`config.mk`:
```
export PLATFORM = ihp-sg13g2
export DESIGN_NAME = mash_cic_decimator_flat
export DESIGN_NICKNAME = d
export VERILOG_FILES = /design/src/rtl/dsm_pkg.sv /design/src/rtl/mash_cic_decimator_if.sv /design/src/rtl/cic_comb_stage.sv /design/src/rtl/mash_cic_decimator.sv /design/src/flat_wrapper.sv
export SDC_FILE = /design/constraint.sdc
export NUM_CORES = 1
export LEC_CHECK = 0
export BUFFER_PORTS_ARGS = -buffer_cell sg13g2_buf_2
export CAP_MARGIN = 20
export CORE_MARGIN = 24
export CORE_UTILIZATION = 50
export CTS_BUF_LIST = sg13g2_buf_4 sg13g2_buf_8
export DETAILED_ROUTE_END_ITERATION = 6
export GPL_TIMING_DRIVEN = 1
export PLACE_DENSITY = 0.68
export SLEW_MARGIN = 20
export SYNTH_ARGS = -nofsm -noshare
export SYNTH_HDL_FRONTEND = slang
export SYNTH_SLANG_ARGS = --single-unit
```
`constraint.sdc`:
```
create_clock -name aclk -period 2.47 [get_ports aclk]
set_input_delay 0 -clock aclk [delete_from_list [all_inputs] [get_ports aclk]]
set_output_delay 0 -clock aclk [all_outputs]
set_load 0.02 [all_outputs]
```
`src/rtl/dsm_pkg.sv`:
```
// Shared DSM definitions: MASH word width, signed sample type and the
// CIC accumulator width helper used by the modulator and decimator.
package dsm_pkg;

    localparam int MASH_BW_DEF = 4;

    typedef logic signed [MASH_BW_DEF-1:0] mash_t;

    // Hogenauer register growth: ORDER * log2(R*M), with M = 1.
    function automatic int cic_acc_w(int mash_bw, int order, int decim);
        return mash_bw + order * $clog2(decim);
    endfunction

endpackage

```
`src/rtl/mash_cic_decimator_if.sv`:
```
// Stream bundle for the MASH CIC decimator.
// master drives in_valid/in_data and sinks out_valid/out_data; slave is the block.
interface mash_cic_decimator_if #(
    parameter int MASH_BW = 4,
    parameter int WIDTH   = 16
) ();

    logic                      in_valid;
    logic signed [MASH_BW-1:0] in_data;
    logic                      out_valid;
    logic signed [WIDTH-1:0]   out_data;

    modport master (
        output in_valid, in_data,
        input  out_valid, out_data
    );

    modport slave (
        input  in_valid, in_data,
        output out_valid, out_data
    );

endinterface

```
`src/rtl/cic_comb_stage.sv`:
```
// One registered CIC comb (differentiator, M = 1): y = x - x_prev.
// Ports: aclk, rst_n, clear, in_valid/in_data in, out_valid/out_data out.
module cic_comb_stage #(
    parameter int W = 16
) (
    input  logic                aclk,
    input  logic                rst_n,
    input  logic                clear,
    input  logic                in_valid,
    input  logic signed [W-1:0] in_data,
    output logic                out_valid,
    output logic signed [W-1:0] out_data
);

    logic signed [W-1:0] x_prev;

    always_ff @(posedge aclk or negedge rst_n) begin
        if (!rst_n) begin
            x_prev    <= '0;
            out_data  <= '0;
            out_valid <= 1'b0;
        end else if (clear) begin
            x_prev    <= '0;
            out_data  <= '0;
            out_valid <= 1'b0;
        end else begin
            out_valid <= in_valid;
            if (in_valid) begin
                out_data <= in_data - x_prev;
                x_prev   <= in_data;
            end
        end
    end

endmodule

```
`src/rtl/mash_cic_decimator.sv`:
```
// MASH stream -> PCM: ORDER integrators, decimate by DECIM, ORDER combs.
// Ports: aclk, rst_n (async low), clear (sync flush), bus (slave stream).
module mash_cic_decimator
    import dsm_pkg::*;
#(
    parameter int MASH_BW = MASH_BW_DEF,
    parameter int WIDTH   = 16,
    parameter int ORDER   = 3,
    parameter int DECIM   = 16
) (
    input  logic                 aclk,
    input  logic                 rst_n,
    input  logic                 clear,
    mash_cic_decimator_if.slave  bus
);

    localparam int ACC_W = cic_acc_w(MASH_BW, ORDER, DECIM);
    localparam int CNT_W = $clog2(DECIM);

    typedef logic signed [ACC_W-1:0] acc_t;

    acc_t             integ [ORDER];
    acc_t             x_ext;
    logic [CNT_W-1:0] cnt;
    logic             tick;

    acc_t             comb_d [ORDER+1];
    logic             comb_v [ORDER+1];
    logic signed [WIDTH-1:0] scaled;

    assign x_ext = acc_t'(bus.in_data);
    assign tick  = bus.in_valid && !clear && (cnt == CNT_W'(DECIM - 1));

    // Integrators wrap freely; the combs cancel the modular overflow.
    always_ff @(posedge aclk or negedge rst_n) begin
        if (!rst_n) begin
            for (int i = 0; i < ORDER; i++) integ[i] <= '0;
            cnt <= '0;
        end else if (clear) begin
            for (int i = 0; i < ORDER; i++) integ[i] <= '0;
            cnt <= '0;
        end else if (bus.in_valid) begin
            integ[0] <= integ[0] + x_ext;
            for (int i = 1; i < ORDER; i++) integ[i] <= integ[i] + integ[i-1];
            cnt <= cnt + 1'b1;
        end
    end

    // Decimation point: last integrator sampled once per block.
    always_ff @(posedge aclk or negedge rst_n) begin
        if (!rst_n) begin
            comb_v[0] <= 1'b0;
            comb_d[0] <= '0;
        end else if (clear) begin
            comb_v[0] <= 1'b0;
            comb_d[0] <= '0;
        end else begin
            comb_v[0] <= tick;
            if (tick) comb_d[0] <= integ[ORDER-1];
        end
    end

    for (genvar g = 0; g < ORDER; g++) begin : g_comb
        cic_comb_stage #(.W(ACC_W)) u_comb (
            .aclk      (aclk),
            .rst_n     (rst_n),
            .clear     (clear),
            .in_valid  (comb_v[g]),
            .in_data   (comb_d[g]),
            .out_valid (comb_v[g+1]),
            .out_data  (comb_d[g+1])
        );
    end

    if (ACC_W >= WIDTH) begin : g_trunc
        assign scaled = comb_d[ORDER][ACC_W-1 -: WIDTH];
    end else begin : g_shift
        assign scaled = WIDTH'(comb_d[ORDER]) <<< (WIDTH - ACC_W);
    end

    always_ff @(posedge aclk or negedge rst_n) begin
        if (!rst_n) begin
            bus.out_valid <= 1'b0;
            bus.out_data  <= '0;
        end else if (clear) begin
            bus.out_valid <= 1'b0;
            bus.out_data  <= '0;
        end else begin
            bus.out_valid <= comb_v[ORDER];
            if (comb_v[ORDER]) bus.out_data <= scaled;
        end
    end

endmodule

```
`src/flat_wrapper.sv`:
```
// flat-port wrapper written by rule: the top's interface ports become plain ports
module mash_cic_decimator_flat import dsm_pkg::*;
#(
    parameter int MASH_BW = MASH_BW_DEF,
    parameter int WIDTH   = 16,
    parameter int ORDER   = 3,
    parameter int DECIM   = 16
)
  (aclk, rst_n, clear, bus_in_valid, bus_in_data, bus_out_valid, bus_out_data);
  mash_cic_decimator_if #(.MASH_BW(MASH_BW), .WIDTH(WIDTH)) bus_i ();
  input  logic aclk;
  input  logic rst_n;
  input  logic clear;
  input wire logic [$bits(bus_i.in_valid)-1:0] bus_in_valid;
  input wire logic [$bits(bus_i.in_data)-1:0] bus_in_data;
  output wire logic [$bits(bus_i.out_valid)-1:0] bus_out_valid;
  output wire logic [$bits(bus_i.out_data)-1:0] bus_out_data;
  assign bus_i.in_valid = bus_in_valid;
  assign bus_i.in_data = bus_in_data;
  assign bus_out_valid = bus_i.out_valid;
  assign bus_out_data = bus_i.out_data;
  mash_cic_decimator #(.MASH_BW(MASH_BW), .WIDTH(WIDTH), .ORDER(ORDER), .DECIM(DECIM)) u_core (.aclk(aclk), .rst_n(rst_n), .clear(clear), .bus(bus_i));
endmodule
```
`ihp-sg13g2_excerpts/config.mk`:
```
# Some lines of ihp-sg13g2/config.mk
# A value set with ?= is a default, which the design's own settings replace.
export DONT_USE_CELLS += \
sg13g2_lgcp_1 \
sg13g2_sighold \
sg13g2_slgcp_1 \
sg13g2_dfrbp_2
export CORE_MARGIN ?= 17.5
export PLACE_DENSITY ?= 0.65
export MIN_ROUTING_LAYER    ?= Metal2
export MAX_ROUTING_LAYER    ?= Metal5
```
`ihp-sg13g2_excerpts/tech.lef`:
```
# Some lines of ihp-sg13g2/lef/sg13g2_tech.lef
LAYER Metal1
  TYPE ROUTING ;
  DIRECTION HORIZONTAL ;
  PITCH 0.42 ;
  WIDTH 0.16 ;
END Metal1
LAYER Metal2
  TYPE ROUTING ;
  DIRECTION VERTICAL ;
  PITCH 0.48 ;
  WIDTH 0.20 ;
END Metal2
LAYER Metal3
  TYPE ROUTING ;
  DIRECTION HORIZONTAL ;
  PITCH 0.42 ;
  WIDTH 0.20 ;
END Metal3
LAYER Metal4
  TYPE ROUTING ;
  DIRECTION VERTICAL ;
  PITCH 0.48 ;
  WIDTH 0.20 ;
END Metal4
LAYER Metal5
  TYPE ROUTING ;
  DIRECTION HORIZONTAL ;
  PITCH 0.42 ;
  WIDTH 0.20 ;
END Metal5
# Some lines of ihp-sg13g2/lef/sg13g2_stdcell.lef
SITE CoreSite
  CLASS CORE ;
  SIZE 0.48 BY 3.78 ;
END CoreSite
```
`ihp-sg13g2_excerpts/setRC.tcl`:
```
# Some lines of ihp-sg13g2/setRC.tcl
# kohm/um and pF/um, for estimates until the routed wires are extracted.
set_layer_rc -layer Metal2 -resistance 2.53519E-03 -capacitance 1.69121E-04
set_layer_rc -layer Metal3 -resistance 1.54329E-03 -capacitance 1.82832E-04
set_layer_rc -layer Metal4 -resistance 6.31424E-04 -capacitance 1.66454E-04
set_layer_rc -layer Metal5 -resistance 6.84051E-04 -capacitance 8.57431E-05
set_wire_rc -signal -resistance 2.07259E-03 -capacitance 1.73072E-04
set_wire_rc -clock -resistance 2.48603E-03 -capacitance 1.44812E-04
```
`ihp-sg13g2_excerpts/cells.lib`:
```
/* Parts of the Liberty data used for synthesis and timing (excerpt, values as in the source).
   Cells: for some kinds of gate, the type with the most instances after synthesis (run 1). It also
   covers part of the worst setup path after synthesis (run 1). Delay tables are given for some arcs
   of that path. Where several tables fit an arc's edges, the slowest sets its delay; tables that
   set no delay on this path are left out. Further tables are examples, with their first few index
   points only. Other cells, attributes and tables are omitted. */
/* ihp-sg13g2/lib/sg13g2_stdcell_typ_1p20V_25C.lib */
library (sg13g2_stdcell_typ_1p20V_25C) {
  delay_model : table_lookup;
  capacitive_load_unit (1,pf);
  leakage_power_unit : "1pW";
  time_unit : "1ns";
  voltage_unit : "1V";
  nom_temperature : 25;
  nom_voltage : 1.2;
  operating_conditions (sg13g2_stdcell_typ_1p20V_25C) {
    process : 1;
    temperature : 25;
    voltage : 1.2;
  }
  lu_table_template (TIMING_DELAY_7x7ds1) {
    variable_1 : input_net_transition;
    variable_2 : total_output_net_capacitance;
  }
  power_lut_template (passive_POWER_7x1ds1) {
    variable_1 : input_transition_time;
  }
  cell (sg13g2_a21oi_1) {
    area : 9.072;
    cell_leakage_power : 114.477;
    pin (Y) {
      direction : "output";
      function : "!((A1*A2)+B1)";
      max_capacitance : 0.3;
    }
    pin (A1) {
      direction : "input";
      capacitance : 0.00301392;
      rise_capacitance : 0.00298592;
      fall_capacitance : 0.00304192;
    }
    pin (A2) {
      direction : "input";
      capacitance : 0.00304949;
      rise_capacitance : 0.00309582;
      fall_capacitance : 0.00300316;
    }
    pin (B1) {
      direction : "input";
      capacitance : 0.00287829;
      rise_capacitance : 0.0029488;
      fall_capacitance : 0.00280779;
    }
  }
  cell (sg13g2_a221oi_1) {
    area : 14.5152;
    pin (Y) {
      direction : "output";
      function : "!((A1*A2)+(B1*B2)+C1)";
      max_capacitance : 0.3;
      timing () {
        related_pin : "B2";
        timing_sense : negative_unate;
        timing_type : combinational;
        when : "(A1 * !A2 * B1 * !C1)";
        cell_rise (TIMING_DELAY_7x7ds1) {
          index_1 ("0.0186, 0.0966, 0.174, 0.3294, 0.6408, 1.263, 2.5074");
          index_2 ("0.001, 0.0234, 0.039, 0.0648, 0.108, 0.18, 0.3");
          values ( \
            "0.107336, 0.3069, 0.444153, 0.670791, 1.05023, 1.68157, 2.73412", \
            "0.136267, 0.33759, 0.475176, 0.70241, 1.08132, 1.71433, 2.76564", \
            "0.157489, 0.364341, 0.502094, 0.729024, 1.10886, 1.74051, 2.79396", \
            "0.190059, 0.415989, 0.55627, 0.784059, 1.16386, 1.79589, 2.8489", \
            "0.23475, 0.5061, 0.657984, 0.894278, 1.27707, 1.90975, 2.9628", \
            "0.292029, 0.639331, 0.81966, 1.08393, 1.48967, 2.13348, 3.18669", \
            "0.375875, 0.83052, 1.06028, 1.38107, 1.84952, 2.54799, 3.6347" \
          );
        }
      }
    }
    pin (A1) {
      direction : "input";
      capacitance : 0.00296655;
      rise_capacitance : 0.00294125;
      fall_capacitance : 0.00299185;
    }
    pin (A2) {
      direction : "input";
      capacitance : 0.00300247;
      rise_capacitance : 0.00305076;
      fall_capacitance : 0.00295419;
    }
    pin (B1) {
      direction : "input";
      capacitance : 0.00292453;
      rise_capacitance : 0.00291621;
      fall_capacitance : 0.00293285;
    }
    pin (B2) {
      direction : "input";
      capacitance : 0.00302059;
      rise_capacitance : 0.00308525;
      fall_capacitance : 0.00295594;
    }
    pin (C1) {
      direction : "input";
      capacitance : 0.0028559;
      rise_capacitance : 0.00293337;
      fall_capacitance : 0.00277843;
    }
  }
  cell (sg13g2_buf_8) {
    area : 23.5872;
    pin (X) {
      direction : "output";
      function : "A";
      max_capacitance : 2.4;
      timing () {
        related_pin : "A";
        timing_sense : positive_unate;
        timing_type : combinational;
        cell_fall (TIMING_DELAY_7x7ds1) {
          index_1 ("0.0186, 0.0966, 0.174, 0.3294, 0.6408, 1.263, 2.5074");
          index_2 ("0.001, 0.1872, 0.312, 0.5184, 0.864, 1.44, 2.4");
          values ( \
            "0.0630408, 0.128584, 0.164302, 0.222447, 0.319423, 0.480942, 0.749679", \
            "0.100198, 0.166951, 0.202729, 0.260967, 0.357986, 0.519298, 0.787991", \
            "0.124937, 0.193854, 0.229647, 0.287936, 0.384826, 0.546217, 0.814808", \
            "0.160674, 0.234479, 0.270332, 0.328381, 0.425315, 0.58644, 0.855168", \
            "0.209615, 0.292884, 0.329405, 0.386781, 0.483137, 0.643491, 0.912004", \
            "0.270826, 0.368124, 0.405768, 0.465241, 0.5607, 0.720198, 0.98756", \
            "0.347584, 0.465706, 0.509064, 0.569767, 0.666411, 0.82741, 1.09411" \
          );
        }
      }
    }
    pin (A) {
      direction : "input";
      capacitance : 0.00856578;
      rise_capacitance : 0.00870885;
      fall_capacitance : 0.00842272;
    }
  }
  cell (sg13g2_dfrbpq_1) {
    area : 48.9888;
    cell_leakage_power : 510.516;
    pin (Q) {
      direction : "output";
      function : "IQ";
      max_capacitance : 0.3;
    }
    pin (CLK) {
      direction : "input";
      capacitance : 0.00276968;
      rise_capacitance : 0.00296935;
      fall_capacitance : 0.00253673;
      internal_power () {
        rise_power (passive_POWER_7x1ds1) {
          index_1 ("0.0186, 0.0966, 0.174");
          values ( \
            "0.0110468, 0.0106605, 0.0106869" \
          );
        }
      }
    }
    pin (D) {
      direction : "input";
      capacitance : 0.00141962;
      rise_capacitance : 0.00140953;
      fall_capacitance : 0.00142972;
    }
    pin (RESET_B) {
      direction : "input";
      capacitance : 0.00508666;
      rise_capacitance : 0.00509659;
      fall_capacitance : 0.00507838;
    }
    ff (IQ,IQN) {
      clear : "RESET_B'";
      clocked_on : "CLK";
      next_state : "D";
    }
  }
  cell (sg13g2_mux2_1) {
    area : 18.144;
    pin (X) {
      direction : "output";
      function : "(!S*A0)+(S*A1)";
      max_capacitance : 0.3;
      timing () {
        related_pin : "S";
        timing_sense : negative_unate;
        timing_type : combinational;
        when : "(A0 * !A1)";
        cell_fall (TIMING_DELAY_7x7ds1) {
          index_1 ("0.0186, 0.0966, 0.174, 0.3294, 0.6408, 1.263, 2.5074");
          index_2 ("0.001, 0.0234, 0.039, 0.0648, 0.108, 0.18, 0.3");
          values ( \
            "0.138607, 0.204684, 0.240811, 0.299048, 0.395457, 0.555442, 0.821987", \
            "0.171992, 0.237997, 0.274246, 0.332492, 0.428918, 0.58914, 0.855724", \
            "0.193266, 0.259153, 0.295551, 0.353757, 0.450214, 0.610351, 0.876965", \
            "0.223782, 0.289763, 0.326061, 0.384371, 0.480781, 0.640974, 0.90745", \
            "0.268417, 0.334422, 0.370815, 0.429111, 0.525507, 0.685743, 0.952196", \
            "0.330238, 0.396961, 0.433315, 0.491585, 0.588106, 0.748273, 1.01484", \
            "0.412935, 0.481315, 0.517845, 0.576458, 0.672935, 0.833431, 1.0999" \
          );
        }
      }
    }
    pin (A0) {
      direction : "input";
      capacitance : 0.00278055;
      rise_capacitance : 0.00282301;
      fall_capacitance : 0.00273808;
    }
    pin (A1) {
      direction : "input";
      capacitance : 0.00288461;
      rise_capacitance : 0.0029269;
      fall_capacitance : 0.00284232;
    }
    pin (S) {
      direction : "input";
      capacitance : 0.00505031;
      rise_capacitance : 0.00509659;
      fall_capacitance : 0.00500403;
    }
  }
  cell (sg13g2_nand2_1) {
    area : 7.2576;
    cell_leakage_power : 81.2456;
    pin (Y) {
      direction : "output";
      function : "!(A*B)";
      max_capacitance : 0.3;
    }
    pin (A) {
      direction : "input";
      capacitance : 0.00288593;
      rise_capacitance : 0.00292764;
      fall_capacitance : 0.00284422;
    }
    pin (B) {
      direction : "input";
      capacitance : 0.00297812;
      rise_capacitance : 0.00309603;
      fall_capacitance : 0.0028602;
    }
  }
  cell (sg13g2_nor2_1) {
    area : 7.2576;
    cell_leakage_power : 82.9235;
    pin (Y) {
      direction : "output";
      function : "!(A+B)";
      max_capacitance : 0.3;
    }
    pin (A) {
      direction : "input";
      capacitance : 0.00304068;
      rise_capacitance : 0.00301218;
      fall_capacitance : 0.00306918;
    }
    pin (B) {
      direction : "input";
      capacitance : 0.00291906;
      rise_capacitance : 0.00299277;
      fall_capacitance : 0.00284534;
    }
  }
}
```
### Yosys cells after proc, flatten, opt, wreduce, memory -nomap -nowiden

Index checks and enable logic that the tools add are counted.

* equal/unequal tests: 1
* reductions and logical operators: 9
* add/subtract/negate cells: 7
* mux-type cells: 25

Operators with widths (number)
* $mux W16: 16
* $mux W48: 2
* $sub A16 B16 Y16: 3
* $add A16 B16 Y16: 2
* $add A16 B4 Y16: 1
* $reduce_bool A2 Y1: 6
* $mux W4: 2
* $mux W1: 5
* $add A4 B1 Y4 const B: 1
* $eq A4 B4 Y1 const B: 1
* $logic_and A1 B1 Y1: 2
* $logic_not A1 Y1: 1

* register bits: 185
* word-level logic and storage cells: 59
* input bits: 8

### Depth between registers and ports, before layout

Gate-level depths: netlist (run 1).

* word-level depth: 5
* gate-level depth with buffers: 14
* mapped depth without buffers: 11

### Cells and area by module

From an unflattened synthesis (run 1), not the netlist that was laid out.

* cells, all modules: 1576
* area total of the unflattened synthesis: 21952.1 sq um

By module, submodules not included
* cic_comb_stage: seq. area each 1616.6 sq um, area each 3931.8 sq um, cells each 288, times used 3
* mash_cic_decimator: seq. area each 4213.0 sq um, area each 10156.8 sq um, cells each 712, times used 1

### Least setup slack after synthesis (run 1)

No wires, ideal clock.

* path type: register to register
* start: reg u_core.integ[16] in the netlist's numbering
* end: reg u_core.integ[15] in the netlist's numbering
* path slack: 0.575 ns
* stages on the path, launching flop included: 14
* library setup time: 0.118 ns
* data required time: 2.352 ns
* data arrival time: 1.777 ns
* buffers on the path: 2
* cells stage by stage: dfrbpq_1 > buf_8 > a21o_2 > a221oi_1 > o21ai_1 > and3_1 > buf_8 > nor4_1 > nor4_1 > a221oi_1 > o21ai_1 > o21ai_1 > mux2_1 > mux2_1

* longest elaborated chain between the ends: 3

Ends and longest elaborated chain
* start: declaration: RTL line mash_cic_decimator.sv:22 `acc_t integ [ORDER];`
* $add A16 B16 Y16: RTL line mash_cic_decimator.sv:44 `for (int i = 1; i < ORDER; i++) integ[i] <= integ[i] + integ[i-1];`
* $mux W48: RTL line mash_cic_decimator.sv:42 `end else if (bus.in_valid) begin`
* $mux W48: RTL line mash_cic_decimator.sv:39 `end else if (clear) begin`

Every way passes these cells. The select of a mux whose other input is x is not followed.
A chain may end at the register's enable or synchronous reset.

### Worst setup path after layout (run 1)

* start: reg u_core.integ[17] in the netlist's numbering
* end: reg u_core.integ[24] in the netlist's numbering

The elaborated chain is that of the path after synthesis.

### The excerpt's cells in the synthesized netlist (run 1)

Instances and area
* nand2_1: number 210, area of all instances 1524.1 sq um
* dfrbpq_1: number 185, area of all instances 9062.9 sq um
* nor2_1: number 159, area of all instances 1154.0 sq um
* a21oi_1: number 153, area of all instances 1388.0 sq um
* a221oi_1: number 22, area of all instances 319.3 sq um
* mux2_1: number 7, area of all instances 127.0 sq um
* buf_8: number 4, area of all instances 94.3 sq um
* types not in the excerpt (28): number 729, area of all instances 7369.9 sq um
* total: number 1469, area of all instances 21039.6 sq um

### Slew, load and delay along the worst setup path after synthesis (run 1)

No wires, ideal clock.

* path type: register to register
* launch clock arrival: 0.0000 ns

Arcs
* dfrbpq_1: timing arc CLK -> Q, transitions rise -> fall, input slew 0.0000 ns, output load 0.0084 pF, cell delay 0.1635 ns, output arrival 0.1635 ns
* buf_8: timing arc A -> X, transitions fall -> fall, input slew 0.0358 ns, output load 0.0307 pF, cell delay 0.0817 ns, output arrival 0.2452 ns
* a21o_2: timing arc A2 -> X, transitions fall -> fall, input slew 0.0276 ns, output load 0.0089 pF, cell delay 0.1428 ns, output arrival 0.3880 ns
* a221oi_1: timing arc B1 -> Y, transitions fall -> rise, input slew 0.0396 ns, output load 0.0035 pF, cell delay 0.1248 ns, output arrival 0.5127 ns
* o21ai_1: timing arc A1 -> Y, transitions rise -> fall, input slew 0.1146 ns, output load 0.0082 pF, cell delay 0.1112 ns, output arrival 0.6240 ns
* and3_1: timing arc C -> X, transitions fall -> fall, input slew 0.0758 ns, output load 0.0084 pF, cell delay 0.1170 ns, output arrival 0.7409 ns
* buf_8: timing arc A -> X, transitions fall -> fall, input slew 0.0391 ns, output load 0.0182 pF, cell delay 0.0789 ns, output arrival 0.8198 ns
* nor4_1: timing arc A -> Y, transitions fall -> rise, input slew 0.0232 ns, output load 0.0030 pF, cell delay 0.1411 ns, output arrival 0.9609 ns
* nor4_1: timing arc B -> Y, transitions rise -> fall, input slew 0.1175 ns, output load 0.0030 pF, cell delay 0.0745 ns, output arrival 1.0354 ns
* a221oi_1: timing arc B2 -> Y, transitions fall -> rise, input slew 0.0461 ns, output load 0.0086 pF, cell delay 0.1852 ns, output arrival 1.2206 ns
* o21ai_1: timing arc A1 -> Y, transitions rise -> fall, input slew 0.1763 ns, output load 0.0083 pF, cell delay 0.1282 ns, output arrival 1.3488 ns
* o21ai_1: timing arc A1 -> Y, transitions fall -> rise, input slew 0.0842 ns, output load 0.0051 pF, cell delay 0.1201 ns, output arrival 1.4689 ns
* mux2_1: timing arc S -> X, transitions rise -> fall, input slew 0.0910 ns, output load 0.0050 pF, cell delay 0.1814 ns, output arrival 1.6503 ns
* mux2_1: timing arc S -> X, transitions fall -> rise, input slew 0.0414 ns, output load 0.0014 pF, cell delay 0.1266 ns, output arrival 1.7768 ns

* data arrival time: 1.7768 ns
* data required time: 2.3520 ns
* path slack: 0.5752 ns

==> results of run 1 <==
## per-stage QoR
step	power (mW)	instance area [um2]	setup slack, ps	util (%)
final	7.016	22400	343.5	54.54
after global routing	7.231	22400	151.1	54.54
after CTS	7.046	22360	390.1	54.46
after detailed placement	4.704	21120	395.4	51.43
after global placement	4.692	21120	478.5	51.43
after floorplan	4.594	21040	575.2	-
## logic make-up (layout without fill, tap and decap cells)
logic type                after synthesis  in the layout  synth area share (%)
and+or+nand+nor                       656            656                 26.10
AOI/OAI and AO/OA                     301            301                 14.08
DFF                                   185            185                 43.08
buffers and inverters                 177            262                 6.269
xor gates and xnor gates              143            143                 9.866
muxes                                   7              7                0.6037
## per-layer routing
layer | part of all wire, % | wire length [um]
Metal5 | 0 | 0
Metal3 | 41 | 14310
Metal4 | 2.3 | 802
Metal2 | 56 | 19540
## Yosys cell counts
master	n	area share (%)
inv_1	59	1.5
buf_8	4	0.45
a21o_2	1	0.069
nand3b_1	1	0.060
or4_1	3	0.21
nand2b_1	80	3.4
mux2_1	7	0.60
or3_1	9	0.54
nor3_2	2	0.16
buf_16	1	0.22
buf_4	3	0.21
xnor2_1	107	7.4
nor2_1	159	5.5
a21oi_2	4	0.28
nand2b_2	1	0.069
dfrbpq_1	185	43
and3_1	12	0.72
nor2b_1	50	2.2
nor4_2	1	0.10
nand3_1	26	1.1
and2_1	22	0.95
buf_1	101	3.5
a21o_1	21	1.3
or2_1	13	0.56
nor2_2	4	0.21
nor4_1	21	1.1
o21ai_1	95	4.1
nand2_1	210	7.2
buf_2	9	0.39
a21oi_1	153	6.6
a22oi_1	5	0.26
a221oi_1	22	1.5
nor3_1	22	0.95
nand4_1	20	1.0
xor2_1	36	2.5
## how the worst max path moves through the flow
stage                     startpoint               end  slack, ps
finish              u_core.integ[17]  u_core.integ[24]        340
global route        u_core.integ[17]  u_core.integ[25]        150
CTS                 u_core.integ[17]  u_core.integ[24]        390
detailed placement  u_core.integ[17]  u_core.integ[24]        400
global placement    u_core.integ[18]  u_core.integ[15]        480
floorplan           u_core.integ[16]  u_core.integ[15]        580
## power by group through the flow
stage	clock network, mW	registers [mW]	logic [mW]
floorplan	0	4.23	0.367
global placement	0	4.29	0.406
detailed placement	0	4.29	0.417
global route	2.50	4.26	0.471
finish	2.34	4.25	0.422
CTS	2.37	4.25	0.421
## repair_timing
action / in CTS / in global routing
setup endpoints to repair: 0 / 0
hold buffers: 3 / 2
hold endpoints to repair: 11 / 2
## registers in the layout, indices dropped and copies added (netlist names)
register / count
u_core.bus.out_valid: 1
u_core.integ: 48
u_core.cnt: 4
u_core.comb_d: 16
u_core.comb_v: 1
u_core.g_comb.u_comb.out_valid: 3
u_core.bus.out_data: 16
u_core.g_comb.u_comb.x_prev: 48
u_core.g_comb.u_comb.out_data: 48
## area by class of cell
class	instances	area [um2]
multi-input cells	1107	10660
flip-flops and latches	185	9063
clock buffers	49	1156
repair buffers	147	1159
clock inverters	7	38.10
fillers	2305	18670
inverters	59	321.1
## worst min-delay path, delay by kind of cell
family / cells / cell delay, ps
XOR/XNOR: 2 / 150
buffers and inverters: 1 / 70
AND/OR/NAND/NOR: 2 / 90
==> impl_metrics.json, run 1 <==
{
  "layout_commonest_cell": "nand2_1",
  "fmax_mhz": 470.3,
  "synth_cell_types": 35,
  "netSwitchingFraction_pct": 17.29,
  "routed_via_density": 6.145,
  "grt_first_pass_wirelength_um": 57510,
  "io_buffers": 24,
  "ys_seq_area_share_pct": 43.08,
  "required_ps": 2670,
  "finalCriticalPeriod_ps": 2126,
  "path_delay_family": "simple AND/OR/NAND/NOR gates",
  "netlist_instances": 1469,
  "hp-class": "input pin to flip-flop",
  "layout-drive-gt1-share_pct": 5.663,
  "grtUsagemetal3_pct": 10.87,
  "end_kind": "flip-flop",
  "vias": 9549,
  "pwr_density_cell_nw_per_um2": 313.3,
  "p_comb_share_pct": 6.0,
  "hold_path_depth": 5,
  "cts_max_level": 5,
  "switchingPower_mw": 1.213,
  "drt_iter0_markers": 459,
  "arrival_ps": 2320,
  "post_cts_resized": 0,
  "gr-usage-metal2_pct": 18.84,
  "synth.avg_cell_area_um2": 14.32,
  "drv_fanout": 1,
  "setup_viol": 0,
  "drt_wl_total_um": 34660,
  "clockRootBuffer": "buf_8",
  "die-height_um": 253.1,
  "gp_congestion": 0.4829,
  "intPower_mw": 5.802,
  "clock_latency_ps": 310,
  "report.final.slew_viol_count": 0,
  "grt_setup_unrepaired": "no",
  "critPathMaxFanout": 8,
  "synth_nets": 1477,
  "p_clk_share_pct": 33.4,
  "critPathKind": "flip-flop to flip-flop",
  "tap_cells": 0,
  "cap_violations": 0,
  "dp_cells": 1493,
  "period_share_pct": 86.09,
  "syn_to_final_growth_pct": 6.442,
  "crit_chain": "buf_1, nand4_1, nand4_1, nor3_1, a221oi_1, or4_1, o21ai_1, nand3_1, a21oi_1, xor2_1, nor2_1, mux2_1",
  "cts_tree": "built",
  "status": "finished with violations",
  "diodes": 0,
  "layout.cells.non_filler": 1554,
  "path_depth": 12,
  "grt_busiest_layer": "Metal2",
  "grt_util_metal4_pct": 0,
  "tns_ps": 0,
  "relSlewSlack_pct": 85.84,
  "reg2regPathDepth": 12,
  "violations": "fanout limit",
  "drtPass1Iterations": 4,
  "hold_end": "u_core.integ[34]",
  "final_antenna_net_count": 0,
  "r2r_slack_ps": 340,
  "hold_slack_ps": 29.51,
  "cts.sinks": 185,
  "die-area_um2": 64080,
  "wl_per_cell_um": 22.30,
  "start_util_pct": 51.24,
  "cpPeakStageDelay_ps": 260,
  "syn-cell-area_um2": 21040,
  "final_hold_viol_count": 0,
  "min_from": "bus_in_data[2]",
  "final_cell_mix": "nand2_1 (210), dfrbpq_1 (185), nor2_1 (159)",
  "cp_num_buf_inv": 1,
  "fp-row-count": 53,
  "grt_max_degree": 17,
  "die-width_um": 253.1,
  "cpMaxStageDelayCell": "or4_1",
  "ioPinCount": 25,
  "clockBufferDepth": 3,
  "finClkSkew_ps": 16.28,
  "r2r-end": "u_core.integ[24]",
  "post-dp-hpwl_um": 25980,
  "crit_top_cell": "nand4_1",
  "cp-start-kind": "flip-flop",
  "fp.coreArea_um2": 41060,
  "nNetsFinal": 1557,
  "power_frac_seq_pct": 60.6,
  "grt_usage_pct": 7.215,
  "cts_buffers": 49,
  "vdd_ir_drop_max_mv": 8.055,
  "clk_pin_slew_ps": 30,
  "worst_pin_slew_ps": 355.1,
  "ys_ff_latch": 185,
  "drt_drc_violations_left": 0,
  "p_leak_nw": 1262,
  "r2r_start": "u_core.integ[17]",
  "cts_setup_buffers": 0,
  "antenna_found_initial": 0,
  "grt-ovfl-total": 0,
  "first_global_vias": 9509,
  "yosys_warnings": 1
}
Note: power is estimated with default switching activity, not from simulation.
==> inputs of run 2 (changes only) <==
Settings changed: PLACE_DENSITY 0.68 to 0.7.
Clock period 2.47 ns to 1.88 ns, I/O delays scaled along.
==> impl_metrics.json, run 2 (synthesis gave the netlist of run 1 again) <==
{
  "gp_congestion": 0.4895,
  "min_from": "bus_in_data[2]",
  "final_antenna_net_count": 0,
  "grt_max_degree": 17,
  "power_mw": 9.268,
  "grt_first_pass_wirelength_um": 58690,
  "clockRootBuffer": "buf_8",
  "crit_top_cell": "o21ai_1",
  "drt_drc_violations_left": 0,
  "p_leak_nw": 1206,
  "vdd_ir_drop_max_mv": 5.648,
  "final_hold_viol_count": 0,
  "pwr_density_cell_nw_per_um2": 393.6,
  "report.final.slew_viol_count": 0,
  "setup_viol": 0,
  "dp_cells": 1550,
  "diodes": 0,
  "cts_tree": "built",
  "fp.coreArea_um2": 41060,
  "hold_slack_ps": 24.42,
  "worst_pin_slew_ps": 260.4,
  "finalCriticalPeriod_ps": 1862,
  "end_kind": "flip-flop",
  "layout-drive-gt1-share_pct": 9.596,
  "syn_to_final_growth_pct": 11.92,
  "vias": 10050,
  "layout_commonest_cell": "nand2_1",
  "wirelength_metal2_um": 20550,
  "io_buffers": 24,
  "layout.core_utilization_pct": 57.35,
  "r2r_start": "u_core.integ[16]",
  "clockBufferDepth": 3,
  "layout.cells.non_filler": 1657,
  "drtPass1Iterations": 5,
  "arrival_ps": 2050,
  "required_ps": 2060,
  "status": "finished with violations",
  "routed_via_density": 6.065,
  "fmax_mhz": 536.9,
  "period_share_pct": 99.06,
  "critPathMaxFanout": 5,
  "violations": "fanout limit",
  "drv_fanout": 1,
  "hp-class": "input pin to flip-flop",
  "clock_latency_ps": 310,
  "drt_iter0_markers": 443,
  "final_cell_mix": "nand2_1 (210), buf_1 (194), dfrbpq_1 (170)",
  "antenna_found_initial": 0,
  "routed-wl-metal3_um": 14090,
  "path_depth": 11,
  "metal4_length_um": 1409,
  "start_util_pct": 51.24,
  "die-area_um2": 64080,
  "grt_usage_pct": 7.295,
  "post-dp-hpwl_um": 26670,
  "first_global_vias": 9865,
  "relSlewSlack_pct": 89.61,
  "critPathKind": "flip-flop to flip-flop",
  "clk_pin_slew_ps": 30,
  "cts_max_level": 5,
  "die-width_um": 253.1,
  "grt-ovfl-total": 0,
  "cts_buffers": 49,
  "finClkSkew_ps": 8.664,
  "critPathLaunch": "u_core.integ[16]",
  "crit_chain": "a21o_2, a21oi_2, o21ai_1, a21o_2, nor3_1, nor4_2, a221oi_1, o21ai_1, o21ai_1, mux2_1, mux2_1",
  "tap_cells": 0,
  "fp-row-count": 53,
  "cts.sinks": 185,
  "nNetsFinal": 1660,
  "tns_ps": 0,
  "grt_setup_unrepaired": "yes",
  "cp_num_buf_inv": 0,
  "drt_wl_total_um": 36050,
  "wl_per_cell_um": 21.76,
  "cpPeakStageDelay_ps": 210,
  "top_layer_used": "Metal4",
  "reg2regPathDepth": 11,
  "cpMaxStageDelayCell": "dfrbpq_2",
  "ioPinCount": 25,
  "path_delay_family": "compound AO/OA/AOI/OAI gates",
  "reg_top3": "u_core.g_comb.u_comb.out_data x48, u_core.g_comb.u_comb.x_prev x48, u_core.integ x48",
  "hold_path_depth": 5,
  "die-height_um": 253.1,
  "cap_violations": 0,
  "cp-start-kind": "flip-flop"
}
## run 2: final cells by class
class                      instances  area [um2]
fill                            2243       17510
multi-input combinational       1107       10910
sequential                       185        9090
timing repair buffer             250        2032
clock buffer                      49        1156
inverter                          59       321.1
clock inverter                     7       38.10
## run 2: tightest hold or removal path, delay by kind of cell
family | cells | cell delay (ps)
buffers and inverters | 1 | 70
and+or+nand+nor | 2 | 90
xor gates and xnor gates | 2 | 150
## run 2: power breakdown
| group | switching (mW) | internal, mW |
|---|---|---|
| Sequential | 0.107 | 5.49 |
| Combinational | 0.354 | 0.265 |
| Clock | 1.14 | 1.92 |
| Total | 1.60 | 7.67 |
## run 2: path summary, 6_finish.rpt
path / endpoint / slack [ps]
setup / recovery: u_core.integ[15] / 20
hold / removal: u_core.integ[34] / 20
setup reg to reg: u_core.integ[15] / 20
hold reg to reg: u_core.bus.out_data[8] / 290
max in group asynchronous: u_core.bus.out_data[2] / 840
min in group asynchronous: u_core.g_comb[2].u_comb.out_data[0] / 310
## run 2: through the flow
stage | instance area [um2] | setup WS [ps]
finish | 23550 | 17.58
detailed placement | 21550 | -11.46
CTS | 22870 | 5.173
floorplan | 21040 | 12.56
global placement | 21550 | 34.31
global route | 23550 | -120.0
## run 2: repair_timing
item | 4_1_cts | 5_1_grt
hold buffers | 4 | 0
endpoints found under the setup margin | 5 | 31
setup buffers | 1 | 46
endpoints found under the hold margin | 9 | 0
gates cloned | 0 | 0
pin swaps | 9 | 70
resized for setup | 8 | 53
## run 2: layer usage
metal | global-route usage (%) | vias to the layer above
Metal1 | - | 5374
Metal2 | 19.63 | 4448
Metal3 | 10.48 | 228
Metal4 | 0.06033 | 0
Metal5 | 0 | -
==> inputs of run 3 (changes only) <==
Settings changed: PLACE_DENSITY 0.7 to 0.68.
Clock period 1.88 ns to 2.3 ns, I/O delays scaled along.
==> impl_metrics.json, run 3 (synthesis gave the netlist of run 1 again) <==
{
  "clock_latency_ps": 310,
  "wirelength_metal2_um": 19640,
  "vdd_ir_drop_max_mv": 4.655,
  "end_kind": "flip-flop",
  "ioPinCount": 25,
  "cts.sinks": 185,
  "required_ps": 2490,
  "clockBufferDepth": 3,
  "layout_commonest_cell": "nand2_1",
  "hold_path_depth": 4,
  "grt_max_degree": 17,
  "die-width_um": 253.1,
  "power_mw": 7.524,
  "first_global_vias": 9505,
  "tap_cells": 0,
  "grt_usage_pct": 7.096,
  "syn_to_final_growth_pct": 6.425,
  "setup_viol": 0,
  "cpMaxStageDelayCell": "or4_1",
  "relSlewSlack_pct": 85.35,
  "p_leak_nw": 1259,
  "nNetsFinal": 1558,
  "pwr_density_cell_nw_per_um2": 336.0,
  "drt_wl_total_um": 34090,
  "clockRootBuffer": "buf_8",
  "final_antenna_net_count": 0,
  "io_buffers": 24,
  "final_hold_viol_count": 0,
  "cap_violations": 0,
  "finalCriticalPeriod_ps": 2049,
  "cts_setup_buffers": 0,
  "diodes": 0,
  "seqCellArea_um2": 9063,
  "status": "finished with violations",
  "fillers": 2344,
  "critPathKind": "flip-flop to flip-flop",
  "layout-drive-gt1-share_pct": 5.595,
  "violations": "fanout limit",
  "gp_congestion": 0.4822,
  "drtPass1Iterations": 4,
  "worst_pin_slew_ps": 367.3,
  "final_cell_mix": "nand2_1 (210), dfrbpq_1 (185), nor2_1 (159)",
  "cts_max_level": 5,
  "fp.coreArea_um2": 41060,
  "vias": 9666,
  "multi_input_area_um2": 10660,
  "drt_iter0_markers": 471,
  "post_cts_resized": 0,
  "post-dp-hpwl_um": 25910,
  "arrival_ps": 2240,
  "reg_top3": "u_core.g_comb.u_comb.out_data x48, u_core.g_comb.u_comb.x_prev x48, u_core.integ x48",
  "die-area_um2": 64080,
  "crit_top_cell": "nand3_1",
  "metal4_length_um": 662,
  "routed-wl-metal3_um": 13790,
  "reg2regPathDepth": 12,
  "drv_fanout": 1,
  "critPathMaxFanout": 8,
  "die-height_um": 253.1,
  "cts_hold_buf": 4,
  "routed_via_density": 6.216,
  "grt_setup_unrepaired": "no",
  "finClkSkew_ps": 9.774,
  "hp-class": "input pin to flip-flop",
  "cpPeakStageDelay_ps": 260,
  "fp-row-count": 53,
  "start_util_pct": 51.24,
  "period_share_pct": 89.07,
  "grt-ovfl-total": 0,
  "report.final.slew_viol_count": 0,
  "drt_drc_violations_left": 0,
  "cts_buffers": 49,
  "grt_first_pass_wirelength_um": 57180,
  "antenna_found_initial": 0,
  "cts_tree": "built",
  "crit_chain": "buf_1, nand3_1, nand4_1, nor3_1, a221oi_1, or4_1, o21ai_1, nand3_1, a21oi_1, xor2_1, nor2_1, mux2_1",
  "cp-start-kind": "flip-flop",
  "tns_ps": 0,
  "fmax_mhz": 488.2,
  "wl_per_cell_um": 21.92,
  "clk_pin_slew_ps": 30
}
## run 3: final cells by class
type / instances / share of cell area [%]
Timing Repair Buffer: 148 / 5.162
Clock inverter: 7 / 0.1702
Inverter: 59 / 1.434
Sequential cell: 185 / 40.47
Multi-Input combinational cell: 1107 / 47.60
Clock buffer: 49 / 5.162
## run 3: metrics by stage
stage / worst slack (ps) / utilization (%) / instance area, um2 / hold WS, ps / instances
after global routing: 39.46 / 54.53 / 22390 / 40.17 / 1555
after floorplan: 405.2 / - / 21040 / 97.01 / 1469
after global placement: 339.0 / 51.46 / 21130 / 244.2 / 1495
final: 251.5 / 54.53 / 22390 / 49.25 / 1555
after detailed placement: 268.8 / 51.46 / 21130 / 246.5 / 1495
after CTS: 266.6 / 54.53 / 22390 / 28.92 / 1555
## run 3: worst max-delay path, delay by kind of cell (launching register included)
| kind | cells | cell delay [ps] |
|---|---|---|
| xor gates and xnor gates | 1 | 80 |
| DFF | 1 | 230 |
| muxes | 1 | 170 |
| and+or+nand+nor | 6 | 930 |
| buffers and inverters | 1 | 140 |
| AOI/OAI and AO/OA | 3 | 390 |
## run 3: path summary, 6_finish.rpt
path	slack (ps)	endpoint	startpoint
max	250	u_core.integ[24]	u_core.integ[18]
min	50	u_core.integ[29]	bus_in_valid
max reg2reg	250	u_core.integ[24]	u_core.integ[18]
min reg2reg	290	u_core.bus.out_data[11]	u_core.g_comb[2].u_comb.out_data[11]
max in group asynchronous	1590	u_core.g_comb[0].u_comb.out_data[9]	rst_n
min in group asynchronous	100	u_core.integ[34]	rst_n
## run 3: power by group
part,switching (mW),total (mW),internal [mW]
Clock,0.941,2.51,1.57
Combinational,0.266,0.449,0.182
Sequential,0.0845,4.56,4.48
## run 3: layer usage
| layer | vias to the layer above | track usage [%] | part of all wire, % |
|---|---|---|---|
| Metal5 | - | 0 | 0 |
| Metal4 | 0 | 0 | 1.9 |
| Metal1 | 5164 | - | - |
| Metal3 | 152 | 10.44 | 40 |
| Metal2 | 4350 | 18.84 | 58 |
